--- src/rtl/pipeline_pkg.sv ---
// Shared definitions for all inter-stage pipeline buffers: control-bundle
// layout and the NOP bubble presented by an empty stage.
package pipeline_pkg;

  localparam int CTRL_EX_W   = 5;
  localparam int CTRL_MEM_W  = 3;
  localparam int CTRL_WB_W   = 3;
  localparam int CTRL_EX_OFF  = 0;
  localparam int CTRL_MEM_OFF = CTRL_EX_OFF + CTRL_EX_W;
  localparam int CTRL_WB_OFF  = CTRL_MEM_OFF + CTRL_MEM_W;
  localparam int CTRL_NB_DEF  = CTRL_WB_OFF + CTRL_WB_W;

  localparam logic [CTRL_NB_DEF-1:0] CTRL_BUBBLE_DEF = 11'b000_0010_0000;

endpackage

--- src/rtl/pipeline_stage_buffer_if.sv ---
// Valid/ready beat bus between pipeline stages; the producer is the master.
interface pipeline_stage_buffer_if #(
  parameter int NB_DATA = 32,
  parameter int NB_CTRL = 11
);
  logic               valid;
  logic               ready;
  logic [NB_DATA-1:0] data;
  logic [NB_CTRL-1:0] ctrl;
  logic               halt;

  modport master (output valid, data, ctrl, halt, input ready);
  modport slave  (input valid, data, ctrl, halt, output ready);
endinterface

--- src/rtl/pipeline_stage_buffer_sat_counter.sv ---
// Saturating up-counter, falling-edge clocked, cleared by async reset.
module sat_counter #(
  parameter int WIDTH = 16
) (
  input  logic             clock,
  input  logic             reset_i,
  input  logic             inc_i,
  output logic [WIDTH-1:0] count_o
);

  logic [WIDTH-1:0] count_q, count_d;

  always_comb begin
    count_d = count_q;
    if (inc_i && (count_q != '1)) count_d = count_q + WIDTH'(1);
  end

  always_ff @(negedge clock or posedge reset_i) begin
    if (reset_i) count_q <= '0;
    else         count_q <= count_d;
  end

  assign count_o = count_q;

endmodule

--- src/rtl/pipeline_stage_buffer.sv ---
// Inter-stage pipeline buffer with flush, halt lock and stall counter.
// Define PIPELINE_SKID_BUFFER_EN to add a skid entry and register ready.
module pipeline_stage_buffer
  import pipeline_pkg::*;
#(
  parameter int                 NB_DATA     = 32,
  parameter int                 NB_CTRL     = CTRL_NB_DEF,
  parameter logic [NB_CTRL-1:0] CTRL_BUBBLE = CTRL_BUBBLE_DEF,
  parameter int                 NB_CNT      = 16
) (
  input  logic                    clock,
  input  logic                    reset_i,
  input  logic                    flush_i,
  pipeline_stage_buffer_if.slave  up,
  pipeline_stage_buffer_if.master dn,
  output logic [NB_CNT-1:0]       stall_count_o
);

  logic               m_vld_q, m_vld_d;
  logic [NB_DATA-1:0] m_data_q, m_data_d;
  logic [NB_CTRL-1:0] m_ctrl_q, m_ctrl_d;
  logic               m_halt_q, m_halt_d;
  logic               halt_lock_q, halt_lock_d;
  logic               ready;
  logic               in_fire;
  logic               out_fire;
  logic               stall_inc;
`ifdef PIPELINE_SKID_BUFFER_EN
  logic               s_vld_q, s_vld_d;
  logic [NB_DATA-1:0] s_data_q, s_data_d;
  logic [NB_CTRL-1:0] s_ctrl_q, s_ctrl_d;
  logic               s_halt_q, s_halt_d;
`endif

  always_comb begin
`ifdef PIPELINE_SKID_BUFFER_EN
    ready    = !s_vld_q && !halt_lock_q;
    s_vld_d  = s_vld_q;
    s_data_d = s_data_q;
    s_ctrl_d = s_ctrl_q;
    s_halt_d = s_halt_q;
`else
    ready    = (dn.ready || !m_vld_q) && !halt_lock_q;
`endif
    in_fire     = up.valid && ready && !flush_i;
    out_fire    = m_vld_q && dn.ready;
    stall_inc   = m_vld_q && !dn.ready && !flush_i;
    halt_lock_d = halt_lock_q || (in_fire && up.halt);
    m_vld_d     = m_vld_q;
    m_data_d    = m_data_q;
    m_ctrl_d    = m_ctrl_q;
    m_halt_d    = m_halt_q;
    // Flush drops everything held and whatever is offered this cycle.
    if (flush_i) begin
      m_vld_d = 1'b0;
`ifdef PIPELINE_SKID_BUFFER_EN
      s_vld_d = 1'b0;
`endif
    end else begin
`ifdef PIPELINE_SKID_BUFFER_EN
      if (!m_vld_q || out_fire) begin
        if (s_vld_q) begin
          m_vld_d  = 1'b1;
          m_data_d = s_data_q;
          m_ctrl_d = s_ctrl_q;
          m_halt_d = s_halt_q;
          s_vld_d  = 1'b0;
        end else begin
          m_vld_d  = in_fire;
          m_data_d = up.data;
          m_ctrl_d = up.ctrl;
          m_halt_d = up.halt;
        end
      end else if (in_fire) begin
        s_vld_d  = 1'b1;
        s_data_d = up.data;
        s_ctrl_d = up.ctrl;
        s_halt_d = up.halt;
      end
`else
      if (in_fire) begin
        m_vld_d  = 1'b1;
        m_data_d = up.data;
        m_ctrl_d = up.ctrl;
        m_halt_d = up.halt;
      end else if (out_fire) begin
        m_vld_d = 1'b0;
      end
`endif
    end
  end

  // Control state: async reset empties the stage and releases the halt lock.
  always_ff @(negedge clock or posedge reset_i) begin
    if (reset_i) begin
      m_vld_q     <= 1'b0;
      halt_lock_q <= 1'b0;
`ifdef PIPELINE_SKID_BUFFER_EN
      s_vld_q     <= 1'b0;
`endif
    end else begin
      m_vld_q     <= m_vld_d;
      halt_lock_q <= halt_lock_d;
`ifdef PIPELINE_SKID_BUFFER_EN
      s_vld_q     <= s_vld_d;
`endif
    end
  end

  // Payload: no reset needed, outputs are masked while the entry is empty.
  always_ff @(negedge clock) begin
    m_data_q <= m_data_d;
    m_ctrl_q <= m_ctrl_d;
    m_halt_q <= m_halt_d;
`ifdef PIPELINE_SKID_BUFFER_EN
    s_data_q <= s_data_d;
    s_ctrl_q <= s_ctrl_d;
    s_halt_q <= s_halt_d;
`endif
  end

  sat_counter #(.WIDTH(NB_CNT)) u_stall_cnt (
    .clock   (clock),
    .reset_i (reset_i),
    .inc_i   (stall_inc),
    .count_o (stall_count_o)
  );

  assign up.ready = ready;
  assign dn.valid = m_vld_q;
  assign dn.data  = m_vld_q ? m_data_q : '0;
  assign dn.ctrl  = m_vld_q ? m_ctrl_q : CTRL_BUBBLE;
  assign dn.halt  = m_vld_q && m_halt_q;

endmodule
--- src/flat_wrapper.sv ---
// flat-port wrapper written by rule: the top's interface ports become plain ports
module pipeline_stage_buffer_flat import pipeline_pkg::*;
#(
  parameter int                 NB_DATA     = 32,
  parameter int                 NB_CTRL     = CTRL_NB_DEF,
  parameter logic [NB_CTRL-1:0] CTRL_BUBBLE = CTRL_BUBBLE_DEF,
  parameter int                 NB_CNT      = 16
)
  (clock, reset_i, flush_i, stall_count_o, up_valid, up_data, up_ctrl, up_halt, up_ready, dn_valid, dn_data, dn_ctrl, dn_halt, dn_ready);
  pipeline_stage_buffer_if #(.NB_DATA(NB_DATA), .NB_CTRL(NB_CTRL)) up_i ();
  pipeline_stage_buffer_if #(.NB_DATA(NB_DATA), .NB_CTRL(NB_CTRL)) dn_i ();
  input  logic clock;
  input  logic reset_i;
  input  logic flush_i;
  output logic [NB_CNT-1:0] stall_count_o;
  input wire logic [$bits(up_i.valid)-1:0] up_valid;
  input wire logic [$bits(up_i.data)-1:0] up_data;
  input wire logic [$bits(up_i.ctrl)-1:0] up_ctrl;
  input wire logic [$bits(up_i.halt)-1:0] up_halt;
  output wire logic [$bits(up_i.ready)-1:0] up_ready;
  output wire logic [$bits(dn_i.valid)-1:0] dn_valid;
  output wire logic [$bits(dn_i.data)-1:0] dn_data;
  output wire logic [$bits(dn_i.ctrl)-1:0] dn_ctrl;
  output wire logic [$bits(dn_i.halt)-1:0] dn_halt;
  input wire logic [$bits(dn_i.ready)-1:0] dn_ready;
  assign up_i.valid = up_valid;
  assign up_i.data = up_data;
  assign up_i.ctrl = up_ctrl;
  assign up_i.halt = up_halt;
  assign up_ready = up_i.ready;
  assign dn_valid = dn_i.valid;
  assign dn_data = dn_i.data;
  assign dn_ctrl = dn_i.ctrl;
  assign dn_halt = dn_i.halt;
  assign dn_i.ready = dn_ready;
  pipeline_stage_buffer #(.NB_DATA(NB_DATA), .NB_CTRL(NB_CTRL), .CTRL_BUBBLE(CTRL_BUBBLE), .NB_CNT(NB_CNT)) u_core (.clock(clock), .reset_i(reset_i), .flush_i(flush_i), .up(up_i), .dn(dn_i), .stall_count_o(stall_count_o));
endmodule
--- config.mk ---
export PLATFORM = ihp-sg13g2
export DESIGN_NAME = pipeline_stage_buffer_flat
export DESIGN_NICKNAME = d
export VERILOG_FILES = /design/src/rtl/pipeline_pkg.sv /design/src/rtl/pipeline_stage_buffer_if.sv /design/src/rtl/pipeline_stage_buffer_sat_counter.sv /design/src/rtl/pipeline_stage_buffer.sv /design/src/flat_wrapper.sv
export SDC_FILE = /design/constraint.sdc
export NUM_CORES = 1
export LEC_CHECK = 0
export BUFFER_PORTS_ARGS = -buffer_cell sg13g2_buf_2
export CAP_MARGIN = 15
export CORE_MARGIN = 22
export CORE_UTILIZATION = 51
export CTS_BUF_LIST = sg13g2_buf_8
export DETAILED_ROUTE_END_ITERATION = 10
export GPL_TIMING_DRIVEN = 0
export MAX_ROUTING_LAYER = Metal4
export PLACE_DENSITY = 0.87
export SLEW_MARGIN = 20
export SYNTH_ARGS = -nofsm -noshare
export SYNTH_HDL_FRONTEND = slang
export SYNTH_SLANG_ARGS = --single-unit
--- constraint.sdc ---
create_clock -name clock -period 1.4 [get_ports clock]
set_input_delay 0.28 -clock clock [delete_from_list [all_inputs] [get_ports clock]]
set_output_delay 0.28 -clock clock [all_outputs]
set_load 0.005 [all_outputs]
Word level (Yosys, flattened, before mapping)
Cells that the tools add are included.

$add $sub $neg: 1. Equality and inequality tests: 1. Multiplexer cells: 5. Bitwise logic cells: 1. Reductions and logical operators: 17.

Operators by type and width (number): $mux 32 (1); $add 16x1->16 const B (1); $ne 16x16->1 const B (1); $mux 11 (1); $logic_and 1x1->1 (9); $logic_not 1->1 (4); $mux 1 (3); $reduce_bool 3->1 (1); $logic_or 1x1->1 (2); $reduce_and 2->1 (1); $not 1->1 (1).

Register bits after elaboration: 62. Input bits: 49. Output and inout bits: 62. Word-level logic and storage cells: 31.

Logic depth before layout (Yosys ltp)
Gate-level depths: netlist of run 1.

Depth in word-level cells: 7. Depth in mapped cells: 7. Depth with buffers taken out: 4.

Modules after synthesis
From an unflattened synthesis of run 1, not the netlist that was laid out.

Cell total of the unflattened synthesis: 231. Area total of the unflattened synthesis: 5200.1 um2.

By module, submodules not included: pipeline_stage_buffer (times used 1, cells an instance 154, area each 3804.8 um2, seq. area each 2253.5 um2); sat_counter (times used 1, cells an instance 77, area each 1395.3 um2, seq. area each 783.8 um2).

==> results of run 1 <==
## registers in the layout (all words and copies together), names as in the netlist
signal / count
u_core.dn.valid: 1
u_core.halt_lock_q: 1
u_core.m_ctrl_q: 11
u_core.m_data_q: 32
u_core.m_halt_q: 1
u_core.u_stall_cnt.count_o: 16
## final cells by class
class,count,area (um^2)
clock inverter,64,348
sequential,62,3070
tie,44,319
fill,297,1300
buffer,11,352
clock buffer,17,401
multi-input combinational,146,1890
inverter,3,20.0
timing repair buffer,173,2060
## layout by cell type (no fill, tap or decap), drive strengths merged, types with 5 or more instances in the layout
master,count
a21oi,6
dfrbpq,62
xnor2,5
tiehi,44
buf,201
and2,44
nand4,6
inv,67
nand2,7
mux2,50
nand3,6
## metrics by stage
step / instance area [um^2] / hold WS [ns]
2_1_floorplan: 5540 / 0.265
3_3_place_gp: 6540 / 0.274
3_5_place_dp: 6630 / 0.276
4_1_cts: 8130 / 0.295
5_1_grt: 8460 / 0.321
6_report: 8460 / 0.305
## cells by family (layout without fill, tap and decap cells)
family                    after synthesis  count (layout)  synth area share
AOI/OAI and AO/OA                      11              11            0.0218
xor gates and xnor gates                5               5            0.0143
buffers and inverters                  15             268            0.0375
DFF                                    62              62             0.597
muxes                                  50              50             0.178
other                                   1              44           0.00143
and+or+nand+nor                        80              80             0.149
## worst min-delay path by stage
| stage | depth (start not counted) | to | start | slack, ns |
|---|---|---|---|---|
| detailed placement | 1 | u_core.halt_lock_q | u_core.halt_lock_q | 0.28 |
| floorplan | 1 | u_core.halt_lock_q | u_core.halt_lock_q | 0.26 |
| finish | 1 | u_core.halt_lock_q | u_core.halt_lock_q | 0.30 |
| CTS | 1 | u_core.halt_lock_q | u_core.halt_lock_q | 0.29 |
| global route | 1 | u_core.halt_lock_q | u_core.halt_lock_q | 0.32 |
| global placement | 1 | u_core.halt_lock_q | u_core.halt_lock_q | 0.27 |
## routing by layer
metal   share of wire  vias to the layer above
Metal1              -                     1366
Metal2           0.57                     1189
Metal3           0.38                       87
Metal4          0.047                        0
Metal5              0                        -
## report_power, final
part,switching (mW),internal (mW)
Combinational,0.369,0.754
Sequential,0.238,3.33
Clock,0.818,1.03
## what timing repair did
action                     in CTS  in global routing
gates resized for setup        73                 22
setup buffers                  29                 21
setup endpoints to repair     129                123
pin swaps                       8                  4
==> flow_metrics.tcl, run 1 <==
set metrics [dict create \
    wl_metal2_um 7930 \
    cpMaxStageDelayCell "dfrbpq_2" \
    ir_drop_mv 9.93 \
    ys.flop_type "dfrbpq_1" \
    drtIter0Drc 184 \
    clkTransAtPathRegs_ns 0.03 \
    cap_violations 0 \
    p_total_mw 6.54 \
    syn_avg_cell_area_um2 22.7 \
    worstReg2RegStart "u_core.u_stall_cnt.count_o[1]" \
    power_leakage_nw 181 \
    antenna_left 0 \
    postCtsHoldBufs 0 \
    r2r_end "u_core.u_stall_cnt.count_o[14]" \
    final_layout_size_suffix_gt1_frac 0.373 \
    metal3_usage 0.124 \
    yosys.area.top_type "dfrbpq_1" \
    wl_um 13900 \
    cp.depth 6 \
    grtUsagemetal4 0.000930 \
    wl_per_cell_um 26.8 \
    finClkSkew_ns 0.0210 \
    gp_congestion 0.672 \
    track_usage 0.123 \
    crit_end "dn_ctrl[9]" \
    drv_fanout 1 \
    critical_path.top_delay_family "buffers and inverters" \
    cts_max_level 4 \
    grt.busiest_layer "Metal2" \
    grt_pass1_vias 2687 \
    die_y_um 144 \
    dr_wl_metal3_um 5320 \
    clk_path_buf_depth 2 \
    pre_cts_ws_ns -1.09 \
    worst_slack_ns -0.478 \
    holdCritPathClass "reg -> reg" \
    first_pass_iters 4 \
    route.metal4.wl_um 657 \
    final_cells 520 \
    syn_inst 224 \
    rsz0062_at_grt "yes" \
    area_growth_pct 66.4 \
    tightest_slew_ns 0.216 \
    dp_hpwl_um 8540 \
    dp_cells 390 \
    cts_tree "built" \
    fin_nets 569 \
    ys_types 25 \
    setup-violations-final 123 \
    critPathBufInv 5 \
    violations "max-fanout violations, negative setup slack" \
    antenna_found_initial 0 \
    metal2_usage 0.243 \
    yosysMostFrequentCell "dfrbpq_1" \
    worst_setup_path_start_kind "flop" \
    numCtsBuffers 17 \
    rr_worst_depth 7 \
    grt_max_degree 17 \
    critPathKind "reg -> out" \
    hold_viol 0 \
    avgViaCountPerCell 5.08 \
    ys_seq_area_frac 0.597 \
    status "complete, but fails checks" \
    num_rows 26 \
    die-area_mm2 0.0207 \
    slew_viol_final 0 \
    vias 2642 \
    syn_area_mm2 0.00509 \
    regToRegSetupSlack_ns 0.05 \
    cp_max_fo 8 \
    synthTopCellsByArea "dfrbpq_1 60%, mux2_1 18%, and2_1 7.8%, buf_8 2.3%, xnor2_1 1.4%" \
    die_w_um 144 \
    io_buffers 110 \
    tap_cells 0 \
    io_pins 111 \
    final_core_util 0.867 \
    synth-seq-cells 62 \
    crit_path_start "u_core.dn.valid" \
    antennaDiodeCount 0 \
    finalSetupTns_ns -34.78 \
    initial_utilization 0.521 \
    synth_commonest_cells "62 x dfrbpq_1, 50 x mux2_1, 44 x and2_1" \
    root_buffer "buf_8" \
    grt-ovfl-total 0 \
    synth-warning-count 1 \
    synth_top_area_frac 0.597 \
    p_per_area_mw_per_mm2 773 \
    critPathArrivalTime_ns 1.60 \
    drc 0 \
    slew_headroom 0.914 \
    grt_pass1_wl_um 19300 \
    crit_chain "buf_8, buf_16, buf_8, buf_16, and2_1, buf_2" \
    cpPeakStageDelay_ns 0.19 \
    required_ns 1.12 \
    clock-sinks 62 \
    worst_setup_path_end_kind "output port" \
    coreArea_mm2 0.00977 \
    insertion_delay_ns 0.27 \
]
Note: power is estimated with default switching activity, not from simulation.
==> run 2, diff against run 1 <==
--- a/config.mk
+++ b/config.mk
@@ -14,6 +14,7 @@
 export GPL_TIMING_DRIVEN = 0
 export MAX_ROUTING_LAYER = Metal4
 export PLACE_DENSITY = 0.87
+export RECOVER_POWER = 100
 export SLEW_MARGIN = 20
 export SYNTH_ARGS = -nofsm -noshare
 export SYNTH_HDL_FRONTEND = slang
==> run 2 against run 1 <==
  * The flow still finishes with violations (max-fanout violations, negative setup slack)
  * Flip-flop and latch count unchanged
  * Critical path depth unchanged
  * First-iteration DRC count decreased by 8.7%
  * Global-route usage unchanged
  * Final area about the same
  * Combinational power about the same
  * Worst setup slack got worse by 0.0030 ns
  * Die area unchanged
  * Worst hold slack improved by 0.0029 ns
  * Register-to-register slack about the same
  * Routed wire length about the same
  * Critical endpoint unchanged
  * Largest cell class unchanged
  * Highest routed layer unchanged
==> flow_metrics.tcl, run 2 (synthesized netlist as in run 1, its figures left out) <==
set metrics [dict create \
    final_area_mm2 0.00846 \
    grt-ovfl-total 0 \
    die_y_um 144 \
    finalSetupTns_ns -35.85 \
    status "complete, but fails checks" \
    p_total_mw 6.54 \
    hold_viol 0 \
    coreArea_mm2 0.00977 \
    die_w_um 144 \
    p_per_area_mw_per_mm2 773 \
    final_layout_size_suffix_gt1_frac 0.367 \
    slew_headroom 0.905 \
    wl_metal2_um 8000 \
    setup-violations-final 131 \
    postCtsHoldBufs 0 \
    violations "max-fanout violations, negative setup slack" \
    avgViaCountPerCell 5.08 \
    power_leakage_nw 181 \
    worst_setup_path_end_kind "output port" \
    fin_nets 569 \
    area_growth_pct 66.3 \
    clkTransAtPathRegs_ns 0.03 \
    grt_pass1_wl_um 19300 \
    tap_cells 0 \
    postPlaceCellArea_mm2 0.00663 \
    cts_max_level 4 \
    n_fill_cell 298 \
    route.metal4.wl_um 556 \
    critPathKind "reg -> out" \
    drtIter0Drc 168 \
    largest_register_ff_count 32 \
    rsz0062_at_grt "yes" \
    antenna_left 0 \
    pre_cts_ws_ns -1.09 \
    root_buffer "buf_8" \
    io_buffers 110 \
    clock-sinks 62 \
    io_pins 111 \
    antenna_found_initial 0 \
    dp_cells 390 \
    dp_hpwl_um 8540 \
    antennaDiodeCount 0 \
    cts_tree "built" \
    gp_congestion 0.672 \
    grt_max_degree 17 \
    final_cell_mix "112 x buf_2, 66 x inv_1, 50 x mux2_1, 45 x dfrbpq_1" \
    die-area_mm2 0.0207 \
    worst_slack_ns -0.481 \
    first_pass_iters 4 \
    cp_max_fo 8 \
    finClkSkew_ns 0.0208 \
    track_usage 0.123 \
    vias 2643 \
    numCtsBuffers 17 \
    insertion_delay_ns 0.27 \
    num_rows 26 \
    clk_path_buf_depth 2 \
    dr_wl_metal3_um 5360 \
    initial_utilization 0.521 \
    final_core_util 0.866 \
    worst_setup_path_start_kind "flop" \
    cap_violations 0 \
    drv_fanout 1 \
    layout_commonest_cell "buf_2" \
    slew_viol_final 0 \
    holdCritPathClass "reg -> reg" \
    whs_ns 0.307 \
    final_cells 520 \
    drc 0 \
    tightest_slew_ns 0.237 \
    wl_um 13900 \
    top_register "u_core.m_data_q" \
    wl_per_cell_um 26.8 \
    grt_pass1_vias 2687 \
    ir_drop_mv 9.93 \
    critPathArrivalTime_ns 1.60 \
    required_ns 1.12 \
]
## run 2: cell types whose count changed in the layout (fill, tap and decap cells not counted)
cell and change:
inv_1 +1, and3_2 -1, buf_1 +1, inv_2 -1, and3_1 +1, buf_2 -1
## run 2: worst paths after layout
| kind | from | end | slack [ns] | depth (start not counted) |
|---|---|---|---|---|
| min in group asynchronous | reset_i | u_core.u_stall_cnt.count_o[15] | 1.02 | 2 |
| worst max register to register | u_core.u_stall_cnt.count_o[0] | u_core.u_stall_cnt.count_o[14] | 0.05 | 7 |
| worst max-delay path | u_core.dn.valid | dn_ctrl[9] | -0.48 | 6 |
| worst min-delay path | u_core.halt_lock_q | u_core.halt_lock_q | 0.31 | 1 |
| max in group asynchronous | reset_i | u_core.u_stall_cnt.count_o[3] | -0.13 | 4 |
| worst min register to register | u_core.halt_lock_q | u_core.halt_lock_q | 0.31 | 1 |
## run 2: worst max-delay path, stage by stage (launching register included)
cell and delay, ns:
dfrbpq_2 0.19, buf_8 0.08, buf_16 0.08, buf_8 0.07, buf_16 0.07, and2_1 0.08
buf_2 0.08
## run 2: what timing repair did
item | CTS | global route
pin swaps | 8 | 4
setup buffers | 29 | 21
gates resized for setup | 73 | 22
gates cloned | 0 | 0
endpoints found under the setup margin | 129 | 123
## run 2: layout make-up
type,instances,area (um^2),area share
clock buffer,17,401,0.0474
clock inverter,64,348,0.0412
inverter,3,18.1,0.00215
multi-input combinational,146,1890,0.224
sequential,62,3070,0.363
tie,44,319,0.0378
buffer,11,352,0.0416
timing repair buffer,173,2060,0.243
## run 2: routing by layer
layer   track usage  up-vias  part of all wire
Metal1            -     1367                 -
Metal2        0.243     1194              0.57
Metal3        0.124       82              0.39
Metal4     0.000930        0             0.040
Metal5            -        -                 0
## run 2: where the power goes
part	internal (mW)	switching, mW
logic	0.753	0.369
registers	3.33	0.239
clock network	1.03	0.820
==> run 3, diff against run 2 <==
==> constraint.sdc (replaced) <==
create_clock -name clock -period 2.1 [get_ports clock]
set_input_delay 0.42 -clock clock [delete_from_list [all_inputs] [get_ports clock]]
set_output_delay 0.42 -clock clock [all_outputs]
set_load 0.005 [all_outputs]
==> run 3 against run 2 <==
  * The flow still finishes with violations (max-fanout violations, negative setup slack)
  * Global-route usage decreased by 1.1 points
  * Critical path depth decreased by 1
  * Final area decreased by 6.4%
  * Register-to-register slack improved by 0.86 ns
  * Worst hold slack got worse by 0.0095 ns
  * Sequential power decreased by 33%
  * Core utilization decreased by 5.5 points
  * First-iteration DRC count decreased by 9.5%
  * Total power decreased by 36%
  * Die area unchanged
  * Flip-flop and latch count unchanged
==> flow_metrics.tcl, run 3 (synthesized netlist as in run 1, its figures left out) <==
set metrics [dict create \
    dr_wl_metal3_um 5030 \
    cp.depth 5 \
    setup-violations-final 47 \
    status "complete, but fails checks" \
    io_buffers 110 \
    dp_hpwl_um 8500 \
    num_rows 26 \
    final_layout_size_suffix_gt1_frac 0.342 \
    gp_congestion 0.701 \
    rsz0062_at_grt "yes" \
    required_ns 1.68 \
    track_usage 0.112 \
    antennaDiodeCount 0 \
    cp_max_fo 8 \
    route.metal4.wl_um 388 \
    initial_utilization 0.521 \
    avgViaCountPerCell 4.87 \
    insertion_delay_ns 0.26 \
    final_cell_mix "113 x buf_2, 66 x inv_1, 55 x dfrbpq_1, 50 x mux2_1" \
    vias 2363 \
    slew_headroom 0.899 \
    finClkSkew_ns 0.0159 \
    drtIter0Drc 152 \
    slew_viol_final 0 \
    pre_cts_ws_ns -0.887 \
    critPathKind "reg -> out" \
    die-area_mm2 0.0207 \
    wl_um 12000 \
    cpPeakStageDelay_ns 0.19 \
    p_per_area_mw_per_mm2 532 \
    drc 0 \
    antenna_left 0 \
    worst_slack_ns -0.215 \
    critPathArrivalTime_ns 1.89 \
    ir_drop_mv 6.22 \
    r2r_end "u_core.u_stall_cnt.count_o[4]" \
    die_y_um 144 \
    io_pins 111 \
    final_area_mm2 0.00792 \
    holdCritPathClass "reg -> reg" \
    critical_path.top_delay_family "buffers and inverters" \
    critPathBufInv 4 \
    rr_worst_depth 6 \
    p_total_mw 4.21 \
    crit_end "dn_data[13]" \
    wl_per_cell_um 24.7 \
    cpMaxStageDelayCell "dfrbpq_2" \
    tap_cells 0 \
    clock-sinks 62 \
    fin_nets 534 \
    area_growth_pct 55.7 \
    clk_path_buf_depth 2 \
    crit_chain "buf_8, buf_8, buf_16, and2_1, buf_2" \
    cts_max_level 4 \
    largest_register_ff_count 32 \
    crit_path_frequent_cell "buf_8" \
    numCtsBuffers 17 \
    tightest_slew_ns 0.253 \
    root_buffer "buf_8" \
    grt-ovfl-total 0 \
    grt_pass1_wl_um 17500 \
    worstReg2RegStart "u_core.u_stall_cnt.count_o[8]" \
    regToRegSetupSlack_ns 0.91 \
    grt_max_degree 17 \
    final_core_util 0.811 \
    clkTransAtPathRegs_ns 0.03 \
    grt_pass1_vias 2554 \
    coreArea_mm2 0.00977 \
    crit_path_start "u_core.dn.valid" \
    power_leakage_nw 195 \
    antenna_found_initial 0 \
    postPlaceCellArea_mm2 0.00658 \
    first_pass_iters 4 \
    hold_viol 0 \
    cts_tree "built" \
    cap_violations 0 \
    violations "max-fanout violations, negative setup slack" \
    wl_metal2_um 6570 \
    layout_commonest_cell "buf_2" \
    die_w_um 144 \
    postCtsHoldBufs 0 \
    worst_setup_path_start_kind "flop" \
    drv_fanout 1 \
    worst_setup_path_end_kind "output port" \
    top_register "u_core.m_data_q" \
]
## run 3: changes by cell type in the layout (fill, tap and decap cells not counted), sizes merged
cell | previous run | this run
buf | 201 | 166
## run 3: worst min path at each step
stage	from	endpoint	depth (start not counted)
after floorplan	u_core.halt_lock_q	u_core.halt_lock_q	1
after detailed placement	u_core.halt_lock_q	u_core.halt_lock_q	1
after global routing	u_core.u_stall_cnt.count_o[11]	u_core.u_stall_cnt.count_o[11]	1
final	u_core.u_stall_cnt.count_o[11]	u_core.u_stall_cnt.count_o[11]	1
after CTS	u_core.halt_lock_q	u_core.halt_lock_q	1
after global placement	u_core.halt_lock_q	u_core.halt_lock_q	1
## run 3: cell type report
class                   count  area (um^2)
inverters                   3         18.1
repair buffers            139         1610
clock buffers              17          401
flip-flops and latches     62         3050
multi-input cells         146         1870
tie cells                  44          319
clock inverters            64          348
plain buffers              10          307
fillers                   365         1850
## run 3: metal layers
layer   GRT usage  share of wire  vias to the layer above
Metal1          -              -                     1301
Metal2      0.210           0.55                     1015
Metal3      0.120           0.42                       47
Metal4    0.00465          0.032                        0
Metal5          -              0                        -
## run 3: where the power goes
group	internal, mW	switching [mW]	total [mW]
clock network	0.684	0.522	1.21
registers	2.22	0.163	2.38
logic	0.433	0.193	0.625
total	3.34	0.877	4.21
## run 3: repair_timing
action | CTS | global route
pin swaps | 4 | 2
gates resized for setup | 52 | 11
setup buffers | 11 | 5
setup endpoints to repair | 99 | 91
## run 3: metrics by stage
step / std cells / setup TNS, ns / hold WS, ns
6_report: 485 / -8.40 / 0.298
5_1_grt: 485 / -11.00 / 0.312
4_1_cts: 480 / -8.77 / 0.303
3_5_place_dp: 390 / -53.54 / 0.285
3_3_place_gp: 377 / -14.78 / 0.274
2_1_floorplan: 267 / -5.52 / 0.265
